### config.mk
export PLATFORM = asap7
export DESIGN_NAME = alu_result_buffer_flat
export DESIGN_NICKNAME = d
export VERILOG_FILES = /design/src/rtl/alu_result_buffer_if.sv /design/src/rtl/alu_result_buffer.sv /design/src/flat_wrapper.sv
export SDC_FILE = /design/constraint.sdc
export NUM_CORES = 1
export LEC_CHECK = 0
export ABC_AREA = 1
export BUFFER_PORTS_ARGS = -buffer_cell BUFx4_ASAP7_75t_R
export CAP_MARGIN = 5
export CORE_MARGIN = 1.5
export CORE_UTILIZATION = 54
export CORNER = TC
export DETAILED_ROUTE_END_ITERATION = 12
export GPL_ROUTABILITY_DRIVEN = 0
export PLACE_DENSITY_LB_ADDON = 0.12
export SLEW_MARGIN = 20
export SYNTH_ARGS = -nofsm -noshare
export SYNTH_HDL_FRONTEND = slang
export SYNTH_SLANG_ARGS = --single-unit
### constraint.sdc
# times in ps, capacitances in fF
create_clock -name clk -period 350 [get_ports clk]
set_input_delay 52.5 -clock clk [delete_from_list [all_inputs] [get_ports clk]]
set_output_delay 52.5 -clock clk [all_outputs]
set_load 2 [all_outputs]
### src/rtl/alu_result_buffer_if.sv
// Handshake bundle between the ALU stage, the result buffer and the memory stage.
// The slave side is the buffer; the master side is whatever drives it (upstream and downstream together).
interface alu_result_buffer_if #(
   parameter int W = 32
);
   logic         in_valid;
   logic         in_ready;
   logic [W-1:0] in_z;
   logic         in_zero;
   logic [4:0]   in_rd;
   logic         in_wb;
   logic         in_br;

   logic         out_valid;
   logic         out_ready;
   logic [W-1:0] out_z;
   logic         out_zero;
   logic [4:0]   out_rd;
   logic         out_wb;
   logic         out_taken;

   modport master (
      output in_valid, in_z, in_zero, in_rd, in_wb, in_br, out_ready,
      input  in_ready, out_valid, out_z, out_zero, out_rd, out_wb, out_taken
   );

   modport slave (
      input  in_valid, in_z, in_zero, in_rd, in_wb, in_br, out_ready,
      output in_ready, out_valid, out_z, out_zero, out_rd, out_wb, out_taken
   );
endinterface

### src/rtl/alu_result_buffer.sv
// Two-entry FIFO between execute and memory: holds ALU results across memory-stage stalls
// and counts retired entries.
module alu_result_buffer #(
   parameter int W  = 32,
   parameter int CW = 16
) (
   input  logic                 clk,
   input  logic                 reset,
   alu_result_buffer_if.slave   bus,
   output logic [CW-1:0]        retire_cnt
);

   typedef struct packed {
      logic [W-1:0] z;
      logic         zero;
      logic [4:0]   rd;
      logic         wb;
      logic         br;
   } entry_t;

   typedef enum logic [1:0] {
      EMPTY = 2'd0,
      ONE   = 2'd1,
      FULL  = 2'd2
   } state_t;

   state_t state;
   state_t state_next;
   entry_t slot0;
   entry_t slot1;
   entry_t slot0_next;
   entry_t slot1_next;
   entry_t in_entry;
   logic   push;
   logic   pop;

   // Handshake flags come only from registered occupancy, keeping ready/valid free of combinational loops.
   assign bus.in_ready  = (state != FULL);
   assign bus.out_valid = (state != EMPTY);
   assign push          = bus.in_valid & bus.in_ready;
   assign pop           = bus.out_valid & bus.out_ready;

   assign in_entry = '{z: bus.in_z, zero: bus.in_zero, rd: bus.in_rd, wb: bus.in_wb, br: bus.in_br};

   assign bus.out_z     = slot0.z;
   assign bus.out_zero  = slot0.zero;
   assign bus.out_rd    = slot0.rd;
   assign bus.out_wb    = slot0.wb;
   assign bus.out_taken = bus.out_valid & slot0.br & slot0.zero;

   always_ff @(posedge clk) begin
      if (reset) begin
         state      <= EMPTY;
         slot0      <= '0;
         slot1      <= '0;
         retire_cnt <= '0;
      end else begin
         state <= state_next;
         slot0 <= slot0_next;
         slot1 <= slot1_next;
         if (pop) begin
            retire_cnt <= retire_cnt + CW'(1);
         end
      end
   end

   // In ONE with simultaneous push and pop the new entry replaces the head directly.
   always_comb begin
      state_next = state;
      slot0_next = slot0;
      slot1_next = slot1;
      case (state)
         EMPTY: begin
            if (push) begin
               state_next = ONE;
               slot0_next = in_entry;
            end
         end
         ONE: begin
            if (push && pop) begin
               slot0_next = in_entry;
            end else if (push) begin
               state_next = FULL;
               slot1_next = in_entry;
            end else if (pop) begin
               state_next = EMPTY;
            end
         end
         FULL: begin
            if (pop) begin
               state_next = ONE;
               slot0_next = slot1;
            end
         end
         default: begin
            state_next = EMPTY;
         end
      endcase
   end

endmodule

### src/flat_wrapper.sv
// flat-port wrapper written by rule: the top's interface ports become plain ports
module alu_result_buffer_flat 
#(
   parameter int W  = 32,
   parameter int CW = 16
)
  (clk, reset, retire_cnt, bus_in_valid, bus_in_z, bus_in_zero, bus_in_rd, bus_in_wb, bus_in_br, bus_out_ready, bus_in_ready, bus_out_valid, bus_out_z, bus_out_zero, bus_out_rd, bus_out_wb, bus_out_taken);
  alu_result_buffer_if #(.W(W)) bus_i ();
  input  logic clk;
  input  logic reset;
  output logic [CW-1:0] retire_cnt;
  input wire logic [$bits(bus_i.in_valid)-1:0] bus_in_valid;
  input wire logic [$bits(bus_i.in_z)-1:0] bus_in_z;
  input wire logic [$bits(bus_i.in_zero)-1:0] bus_in_zero;
  input wire logic [$bits(bus_i.in_rd)-1:0] bus_in_rd;
  input wire logic [$bits(bus_i.in_wb)-1:0] bus_in_wb;
  input wire logic [$bits(bus_i.in_br)-1:0] bus_in_br;
  input wire logic [$bits(bus_i.out_ready)-1:0] bus_out_ready;
  output wire logic [$bits(bus_i.in_ready)-1:0] bus_in_ready;
  output wire logic [$bits(bus_i.out_valid)-1:0] bus_out_valid;
  output wire logic [$bits(bus_i.out_z)-1:0] bus_out_z;
  output wire logic [$bits(bus_i.out_zero)-1:0] bus_out_zero;
  output wire logic [$bits(bus_i.out_rd)-1:0] bus_out_rd;
  output wire logic [$bits(bus_i.out_wb)-1:0] bus_out_wb;
  output wire logic [$bits(bus_i.out_taken)-1:0] bus_out_taken;
  assign bus_i.in_valid = bus_in_valid;
  assign bus_i.in_z = bus_in_z;
  assign bus_i.in_zero = bus_in_zero;
  assign bus_i.in_rd = bus_in_rd;
  assign bus_i.in_wb = bus_in_wb;
  assign bus_i.in_br = bus_in_br;
  assign bus_i.out_ready = bus_out_ready;
  assign bus_in_ready = bus_i.in_ready;
  assign bus_out_valid = bus_i.out_valid;
  assign bus_out_z = bus_i.out_z;
  assign bus_out_zero = bus_i.out_zero;
  assign bus_out_rd = bus_i.out_rd;
  assign bus_out_wb = bus_i.out_wb;
  assign bus_out_taken = bus_i.out_taken;
  alu_result_buffer #(.W(W), .CW(CW)) u_core (.clk(clk), .reset(reset), .bus(bus_i), .retire_cnt(retire_cnt));
endmodule
[Word-level counts from Yosys, hierarchy flattened]
Cells that the tools add are included.
Storage, ports and cells
  RAM bits: 0
  bits in read-only memories: 0
  input port bits: 44
  flip-flop bits (word level): 98
  bits in latches: 0
  memories: 0
Cells by class
  order comparisons: 0
  bitwise logic cells: 5
  muxes and demuxes: 10
  shift operators: 0
  $mul: 0
  divide/modulo/power cells: 0
  reductions and logical operators: 7
  add/sub/neg operators: 1
  equality and inequality tests: 8
Operators by type and width (count)
  2-to-1 mux 40 bit: 3
  one-hot mux 40 bit (3 select lines): 1
  adder 16 x 1 -> 16 bit (second input constant): 1
  2-to-1 mux 2 bit: 5
  AND reduction 4 bit: 2
  inequality test 2 x 1 -> 1 bit (second input constant): 3
  one-hot mux 2 bit (3 select lines): 1
  AND 1 bit: 4
  inequality test 2 bit (second input constant): 2
  inequality test 3 x 1 -> 1 bit (second input constant): 1
  AND reduction 3 bit: 1
  nonzero test 3 bit: 1
  equality test 2 x 1 -> 1 bit (second input constant): 1
  equality test 2 bit (second input constant): 1
  zero test 2 bit: 1
  nonzero test 2 bit: 1
  logical AND 1 bit: 1
  inverter 1 bit: 1

[Logic depth before layout (Yosys ltp)]
Gate-level depths: netlist (run 1).
  depth after elaboration: 6
  gate-level depth with buffers: 8
  mapped depth without buffers: 8

[Worst setup path after synthesis (run 1)]
Ideal clock, no wire load.
  path kind: flip-flop to flip-flop
  start: register u_core.state[0]
  end: register u_core.slot0, in the netlist u_core.bus.out_zero
  setup time: 17.5 ps
  path buffers: 1
  cell stages (with the launch flop): 7
  required time: 332.5 ps
  arrival time: 223.4 ps
  slack: 109.1 ps
  path through: DFFHQNx1 > INVx1 > OR3x1 > NAND2x2 > BUFx3 > OA21x2 > OA21x2
On the way
  word-level cells in the longest chain between the ends: 5
Ends and longest elaborated chain
  start: declaration: RTL line alu_result_buffer.sv:27  | state_t state;
  start signal: assignment: RTL line alu_result_buffer.sv:58  | state <= state_next;
  inequality test 2 bit / nonzero test 2 bit (equally long branches): RTL line alu_result_buffer.sv:38, alu_result_buffer.sv:39
  AND 1 bit, on equally long branches: RTL line alu_result_buffer.sv:40, alu_result_buffer.sv:41
  logical AND 1 bit: RTL line alu_result_buffer.sv:80  | if (push && pop) begin
  inequality test 2 x 1 -> 1 bit (no source line)
  AND reduction 4 bit (no source line)
  end signal: assignment: RTL line alu_result_buffer.sv:59  | slot0 <= slot0_next;
  end: declaration: RTL line alu_result_buffer.sv:29  | entry_t slot0;
Parallel ways exist; a longest one is shown, timed or not.
A chain may end at the register's enable or synchronous reset.

[Worst setup path in the final report (run 1)]
  start: register u_core.state[1]
  end: output port bus_in_ready
On the way
  word-level cells in the longest chain between the ends: 1
Ends and longest elaborated chain
  inequality test 2 bit: RTL line alu_result_buffer.sv:38  | assign bus.in_ready = (state != FULL);
  end: declaration: RTL line flat_wrapper.sv:19  | output wire logic [$bits(bus_i.in_ready)-1:0] bus_in_ready;
Every way passes these cells.

==> results.json, run 1 <==
{
  "drv_cap": 0,
  "use_m3_pct": 14.9,
  "p_leak_nw": 77.7,
  "layout-area-overhead-vs-synth_pct": 13.2,
  "fmax_mhz": 3160,
  "die_area_um2": 211,
  "crit_fanout": 16,
  "yosysTopAreaCellShare_pct": 39.9,
  "io_buffers": 101,
  "track_usage_pct": 7.44,
  "worstPathArrival_ps": 264,
  "slowest_delay_ps": 79,
  "cp_data_required_time_ps": 298,
  "cts_setup_buffers": 0,
  "min_period_ps": 316,
  "min_path_type": "in2reg",
  "die_w_um": 14.5,
  "crit_chain": "INVx2 > NAND2x2 > BUFx4",
  "cts_buffer_depth": 2,
  "hold_buffers": 0,
  "viasPerCell": 6.39,
  "grt-busiest-layer": "M2",
  "remaining_drc_errors": 0,
  "drt_iter0_markers": 114,
  "yosys_warnings": 1,
  "die_h_um": 14.5,
  "n_fill_cell": 729,
  "insertion_delay_ps": 65,
  "ios": 102,
  "drive_gt1_share_pct": 40.7,
  "insertedDiodeCount": 0,
  "vias": 4698,
  "worst_pin_slew_ps": 131,
  "power.density_nw_per_um2": 8090,
  "yosysMostFrequentCell": "NOR2x1",
  "ctsRootBufferMaster": "BUFx4",
  "synthTopCellsByCount": "NOR2x1 (101), DFFHQNx1 (98), OA21x2 (85)",
  "period_share_pct": 90.4,
  "synthDistinctLibCells": 25,
  "ant_nets": 0,
  "path_clk_slew_ps": 26,
  "grtUsagem2_pct": 15.8,
  "grt_pass1_wl_um": 2070,
  "wl_per_cell_um": 1.70,
  "finClkSkew_ps": 4.02,
  "cts.sinks": 98,
  "cts_buffers": 9,
  "slew_headroom_pct": 59.1,
  "setup_slack_ps": 33.6,
  "hpwl_um": 905,
  "rsz0062_at_grt": "false",
  "synth_async_sr_flop_share_pct": 0,
  "start_util_pct": 55.0,
  "overflow": 0,
  "setup_viol": 0,
  "routed_wirelength_um": 1250,
  "num-nets-final": 693,
  "syn-num-nets": 645,
  "yosysSeqAreaShare_pct": 39.9,
  "max-vdd-ir-drop_mv": 3.26,
  "outcome": "completed",
  "slew_viol_final": 0,
  "syn_inst": 601,
  "htree_levels": 3,
  "synth_area_leaders": "DFFHQNx1 (40%), NOR2x1 (12%), OA21x2 (12%)",
  "core-area_um2": 130,
  "syn_avg_cell_area_um2": 0.119,
  "dp_slack_ps": 54.9,
  "crit_type": "reg2out",
  "synth-main-ff-cell": "DFFHQNx1",
  "ys_ff_latch": 98,
  "crit_family": "flip-flops",
  "finalHoldViolCount": 0,
  "final_core_util_pct": 62.3,
  "startpoint_type": "flop",
  "cpMaxStageDelayCell": "DFFHQNx1",
  "fin_tns_setup_ps": 0,
  "grt_pass1_vias": 4463,
  "end_kind": "primary output",
  "dr.pass1.iters": 2,
  "rows": 42,
  "syn_area_um2": 71.7,
  "yosysTopAreaCell": "DFFHQNx1",
  "m4_usage_pct": 2.64,
  "cts_resized": 0,
  "path_buf_inv": 2,
  "finalPower_uw": 657,
  "cts_tree": "built",
  "grt_max_degree": 62
}
final cells by class:
class / instances / area (um2) / share of cell area [%]
Multi-Input combinational cell: 364 / 34.4 / 42.3
Tap cell: 84 / 2.45 / 3.02
Inverter: 66 / 2.95 / 3.63
Sequential cell: 98 / 28.6 / 35.2
Clock buffer: 13 / 1.34 / 1.65
Timing Repair Buffer: 110 / 11.5 / 14.2
placed cells by master (no fill, tap or decap):
cell type / Yosys / layout
MAJx2: 1 / 1
AOI211x1: 1 / 1
OR3x1: 3 / 3
DFFHQNx1: 98 / 98
AND2x2: 41 / 41
INVx2: 1 / 2
AO21x1: 82 / 82
BUFx10: 0 / 2
BUFx2: 55 / 3
NOR2x1: 101 / 101
NOR3x1: 1 / 1
BUFx3: 14 / 3
OAI21x1: 6 / 6
INVx3: 1 / 1
BUFx4: 0 / 110
AND3x1: 9 / 9
INVx1: 64 / 63
NAND2x2: 6 / 6
BUFx6f: 4 / 5
AOI21x1: 4 / 4
NOR2x2: 4 / 4
NAND2x1: 16 / 16
OR4x1: 1 / 1
AOI221x1: 1 / 1
OA21x2: 85 / 85
OA211x2: 1 / 1
AND2x4: 1 / 1
sequential cells by signal, summed over array words and instances (netlist names):
name,count
u_core.slot1,40
u_core.bus.out_zero,1
u_core.state,2
u_core.bus.out_rd,5
u_core.retire_cnt,16
u_core.bus.out_wb,1
u_core.slot0,1
u_core.bus.out_z,32
stage by stage:
stage	hold WS, ps	area, um2	cells
after global routing	4.37	81.2	735
final	8.58	81.2	735
after detailed placement	65.0	79.9	722
after global placement	64.2	79.9	722
after floorplan	61.0	71.7	601
after CTS	6.63	81.2	735
per-layer routing:
layer,routed length [um],part of all wire [%]
M7,0,0
M6,0,0
M5,61,4.9
M4,93,7.4
M3,595,48
M2,498,40
kinds of logic after synthesis:
| family | count (synthesis) | synth area share, % |
|---|---|---|
| AND/OR/NAND/NOR | 183 | 23.3 |
| AO/OA/AOI/OAI | 180 | 24.4 |
| buffers and inverters | 139 | 12.2 |
| flip-flops | 98 | 39.9 |
| adder cells (fa/ha/maj) | 1 | 0.183 |
path summary, 6_finish.rpt:
| check | start | endpoint | slack [ps] | cells past startpoint |
|---|---|---|---|---|
| hold / removal | reset | u_core.retire_cnt[15]$_SDFFE_PP0P_ | 9 | 2 |
| setup reg to reg | u_core.state[0]$_SDFFE_PP0P_ | u_core.bus.out_z[3]$_SDFFE_PP0P_ | 53 | 6 |
| hold reg to reg | u_core.retire_cnt[1]$_SDFFE_PP0P_ | u_core.retire_cnt[1]$_SDFFE_PP0P_ | 65 | 1 |
| setup / recovery | u_core.state[1]$_SDFFE_PP0P_ | bus_in_ready | 34 | 3 |
where the power goes:
part	switching [mW]	internal, mW
registers	0.00744	0.352
clock network	0.101	0.0670
logic	0.0577	0.0724
Note: power is estimated with default switching activity, not from simulation.
==> inputs of run 2 (changes only) <==
CORE_MARGIN = default   (was 1.5)
==> results.json, run 2 (same netlist as run 1, synthesis figures left out) <==
{
  "cts_resized": 0,
  "grt_max_degree": 75,
  "htree_levels": 3,
  "core-area_um2": 130,
  "worst_r2r_startpoint": "u_core.state[0]$_SDFFE_PP0P_",
  "vias": 4666,
  "finClkSkew_ps": 4.09,
  "layout-area-overhead-vs-synth_pct": 13.3,
  "wl_per_cell_um": 1.65,
  "drv_cap": 0,
  "hold_buffers": 0,
  "largest_reg_flops": 40,
  "ant_nets": 0,
  "setup_slack_ps": 16.7,
  "min_to": "u_core.retire_cnt[15]$_SDFFE_PP0P_",
  "die_area_um2": 183,
  "p_leak_nw": 77.7,
  "rows": 42,
  "fmax_mhz": 3000,
  "dr.pass1.iters": 2,
  "grt_pass1_wl_um": 2020,
  "power.density_nw_per_um2": 8120,
  "crit_type": "reg2out",
  "reg2reg_depth": 6,
  "num-nets-final": 693,
  "drive_gt1_share_pct": 41.0,
  "cp_data_required_time_ps": 298,
  "remaining_drc_errors": 0,
  "slew_headroom_pct": 60.6,
  "holdWs_ps": 9.27,
  "multiInputGateArea_um2": 34.4,
  "start_util_pct": 55.2,
  "die_h_um": 13.5,
  "max-vdd-ir-drop_mv": 2.99,
  "hpwl_um": 881,
  "slew_viol_final": 0,
  "io_buffers": 101,
  "overflow": 0,
  "whs_path_depth": 2,
  "reg2reg_to": "u_core.bus.out_rd[2]$_SDFFE_PP0P_",
  "top_register": "u_core.slot1",
  "crit_chain": "INVx2 > NAND2x2 > BUFx4",
  "min_period_ps": 333,
  "insertion_delay_ps": 65,
  "final_common_cell": "BUFx4",
  "ios": 102,
  "worst_pin_slew_ps": 126,
  "cts.sinks": 98,
  "finalHoldViolCount": 0,
  "period_share_pct": 95.2,
  "finalPower_uw": 660,
  "insertedDiodeCount": 0,
  "cts_tree": "built",
  "final_core_util_pct": 62.6,
  "n_fill_cell": 754,
  "grt_pass1_vias": 4600,
  "ctsRootBufferMaster": "BUFx4",
  "routed_wirelength_um": 1220,
  "rsz0062_at_grt": "false",
  "startpoint_type": "flop",
  "die_w_um": 13.5,
  "outcome": "completed",
  "viasPerCell": 6.32,
  "hp-start": "reset",
  "cts_setup_buffers": 0,
  "worstPathArrival_ps": 281,
  "crit_fanout": 22,
  "drt_iter0_markers": 77,
  "track_usage_pct": 8.52,
  "cpMaxStageDelayCell": "DFFHQNx1",
  "fin_tns_setup_ps": 0,
  "setup_viol": 0,
  "dp_slack_ps": 56.9,
  "slowest_delay_ps": 79,
  "cts_buffers": 9,
  "path_clk_slew_ps": 26,
  "end_kind": "primary output",
  "rrSetupSlack_ps": 56,
  "cts_buffer_depth": 2,
  "min_path_type": "in2reg",
  "seq_area_um2": 28.6,
  "layout_common_cells": "BUFx4 (110), NOR2x1 (101), DFFHQNx1 (98), OA21x2 (85), AO21x1 (82)"
}
## run 2: critical path: cells and delay by family (launching register included)
kind	cells	cell delay, ps
and+or+nand+nor	1	55
buffers and inverters	2	75
DFF	1	79
## run 2: power breakdown
group / switching [mW] / internal (mW) / total (mW) / leakage, nW
clock network: 0.105 / 0.0652 / 0.170 / 1.64
logic: 0.0577 / 0.0723 / 0.130 / 54.2
registers: 0.00751 / 0.352 / 0.359 / 21.8
## run 2: cell type report
| type | count | area share [%] |
|---|---|---|
| clock buffers | 14 | 1.63 |
| clock inverters | 2 | 0.179 |
| inverters | 66 | 3.62 |
| multi-input cells | 364 | 42.3 |
| flip-flops and latches | 98 | 35.2 |
| well taps | 84 | 3.01 |
| repair buffers | 110 | 14.1 |
## run 2: worst max-delay path by stage
| stage | startpoint | endpoint | slack, ps | cells past startpoint |
|---|---|---|---|---|
| finish | u_core.state[1]$_SDFFE_PP0P_ | bus_in_ready | 17 | 3 |
| global route | u_core.state[1]$_SDFFE_PP0P_ | bus_in_ready | 4 | 3 |
| CTS | u_core.state[1]$_SDFFE_PP0P_ | bus_in_ready | 18 | 3 |
| detailed placement | u_core.state[0]$_SDFFE_PP0P_ | u_core.bus.out_rd[2]$_SDFFE_PP0P_ | 57 | 6 |
| global placement | u_core.state[0]$_SDFFE_PP0P_ | u_core.bus.out_z[30]$_SDFFE_PP0P_ | 61 | 6 |
| floorplan | u_core.state[0]$_SDFFE_PP0P_ | u_core.bus.out_zero$_SDFFE_PP0P_ | 109 | 6 |
## run 2: per-layer routing
metal  up-vias  track usage, %  wire length [um]
M3         229            16.9               584
M7           -               0                 0
M5           0            3.69                58
M4          69            2.85               100
M1        1963               -                 -
M2        2405            18.3               474
M6           0               0                 0
## run 2: through the flow
step	cell area, um2	std cells
2_1_floorplan	71.7	601
3_3_place_gp	79.8	722
3_5_place_dp	79.8	722
4_1_cts	81.3	738
5_1_grt	81.3	738
6_report	81.3	738
==> inputs of run 3 (changes only) <==
CORE_UTILIZATION = 50   (was 54)
HOLD_SLACK_MARGIN = 8.0   (was default)
==> results.json, run 3 (same netlist as run 1, synthesis figures left out) <==
{
  "outcome": "completed",
  "die_area_um2": 195,
  "io_buffers": 101,
  "fin_tns_setup_ps": 0,
  "die_w_um": 14.0,
  "htree_levels": 3,
  "cts_buffer_depth": 2,
  "cts_tree": "built",
  "start_util_pct": 50.6,
  "drt_iter0_markers": 82,
  "clockPowerShare_pct": 32.6,
  "top_register": "u_core.slot1",
  "largest_reg_flops": 40,
  "fmax_mhz": 3050,
  "dp_slack_ps": 79.8,
  "rsz0062_at_grt": "false",
  "cts_setup_buffers": 0,
  "cpMaxStageDelayCell": "DFFHQNx1",
  "viasPerCell": 6.20,
  "crit_type": "reg2out",
  "placed_cell_area_um2": 79.9,
  "wl_per_cell_um": 1.62,
  "slew_headroom_pct": 65.1,
  "ios": 102,
  "setup_slack_ps": 22.3,
  "power.density_nw_per_um2": 8820,
  "worstPathArrival_ps": 275,
  "path_clk_slew_ps": 28,
  "overflow": 0,
  "setup_viol": 0,
  "min_period_ps": 328,
  "finalPower_uw": 726,
  "num-nets-final": 696,
  "min_path_type": "in2reg",
  "cts_resized": 0,
  "final_core_util_pct": 58.0,
  "track_usage_pct": 7.90,
  "p_comb_share_pct": 17.9,
  "core-area_um2": 142,
  "drv_cap": 0,
  "max-vdd-ir-drop_mv": 3.53,
  "crit_chain": "INVx2 > NAND2x2 > BUFx3 > BUFx4",
  "swShare_pct": 24.4,
  "final_common_cell": "BUFx4",
  "end_kind": "primary output",
  "period_share_pct": 93.6,
  "p_leak_nw": 78.8,
  "hpwl_um": 860,
  "finalHoldViolCount": 0,
  "cts_buffers": 9,
  "routed_wirelength_um": 1210,
  "layout-area-overhead-vs-synth_pct": 14.7,
  "cp_data_required_time_ps": 298,
  "insertedDiodeCount": 0,
  "p_int_uw": 549,
  "layout_common_cells": "BUFx4 (110), NOR2x1 (101), DFFHQNx1 (98), OA21x2 (85), AO21x1 (82)",
  "m3_length_um": 569,
  "ant_nets": 0,
  "wl_m4_um": 86,
  "insertion_delay_ps": 65,
  "vias": 4617,
  "pwr-share-seq_pct": 49.5,
  "drive_gt1_share_pct": 41.2,
  "power.net_switching_uw": 177,
  "grt_pass1_wl_um": 2010,
  "worst_pin_slew_ps": 112,
  "startpoint_type": "flop",
  "m2_length_um": 489,
  "hold_buffers": 1,
  "slowest_delay_ps": 80,
  "finClkSkew_ps": 3.70,
  "crit_fanout": 20,
  "die_h_um": 14.0,
  "grt_pass1_vias": 4591,
  "remaining_drc_errors": 0,
  "grt_max_degree": 57,
  "slew_viol_final": 0,
  "dr.pass1.iters": 2,
  "n_fill_cell": 820,
  "final_cell_area_um2": 82.3,
  "cts.sinks": 98,
  "rows": 44,
  "ctsRootBufferMaster": "BUFx4"
}
## run 3: changes by cell type in the layout (fill, tap and decap cells not counted), sizes merged
cell,before,now
BUF,124,128
INV,68,67
## run 3: critical path: cells and delay by family (launching register included)
| family | cells | cell delay (ps) |
|---|---|---|
| flops | 1 | 80 |
| buf+inv | 3 | 109 |
| simple gates | 1 | 18 |
## run 3: through the flow
| stage | hold WS, ps | std cells |
|---|---|---|
| 3_3_place_gp | 63.1 | 728 |
| 6_report | 16.4 | 745 |
| 4_1_cts | 13.8 | 745 |
| 2_1_floorplan | 61.0 | 601 |
| 5_1_grt | 12.5 | 745 |
| 3_5_place_dp | 66.9 | 728 |
## run 3: final cells by class
class / count / area [um2] / share of cell area [%]
repair buffers: 113 / 11.5 / 13.9
flip-flops and latches: 98 / 28.6 / 34.7
multi-input cells: 364 / 34.4 / 41.8
clock inverters: 1 / 0.0729 / 0.0886
clock buffers: 15 / 2.26 / 2.75
well taps: 88 / 2.57 / 3.12
inverters: 66 / 2.95 / 3.58
## run 3: worst paths after layout
check	start	to	slack [ps]	cells after the start
min reg2reg	u_core.retire_cnt[1]$_SDFFE_PP0P_	u_core.retire_cnt[1]$_SDFFE_PP0P_	66	1
max reg2reg	u_core.state[0]$_SDFFE_PP0P_	u_core.slot1[14]$_SDFFE_PP0P_	77	6
min	bus_in_valid	u_core.state[0]$_SDFFE_PP0P_	16	3
max	u_core.state[1]$_SDFFE_PP0P_	bus_in_ready	22	4
## run 3: metal layers
| metal | global-route usage [%] | part of all wire, % | vias up |
|---|---|---|---|
| M1 | - | - | 1969 |
| M2 | 16.6 | 40 | 2393 |
| M3 | 15.8 | 47 | 186 |
| M4 | 2.53 | 7.1 | 69 |
| M5 | 3.60 | 5.1 | 0 |
| M6 | 0 | 0 | 0 |
| M7 | 0 | 0 | - |
## run 3: power groups by stage
stage	registers [mW]	logic [mW]	clock network [mW]
6_report	0.359	0.130	0.237
5_1_grt	0.360	0.137	0.249
2_1_floorplan	0.373	0.101	0
4_1_cts	0.359	0.131	0.240
3_5_place_dp	0.373	0.131	0
3_3_place_gp	0.373	0.130	0
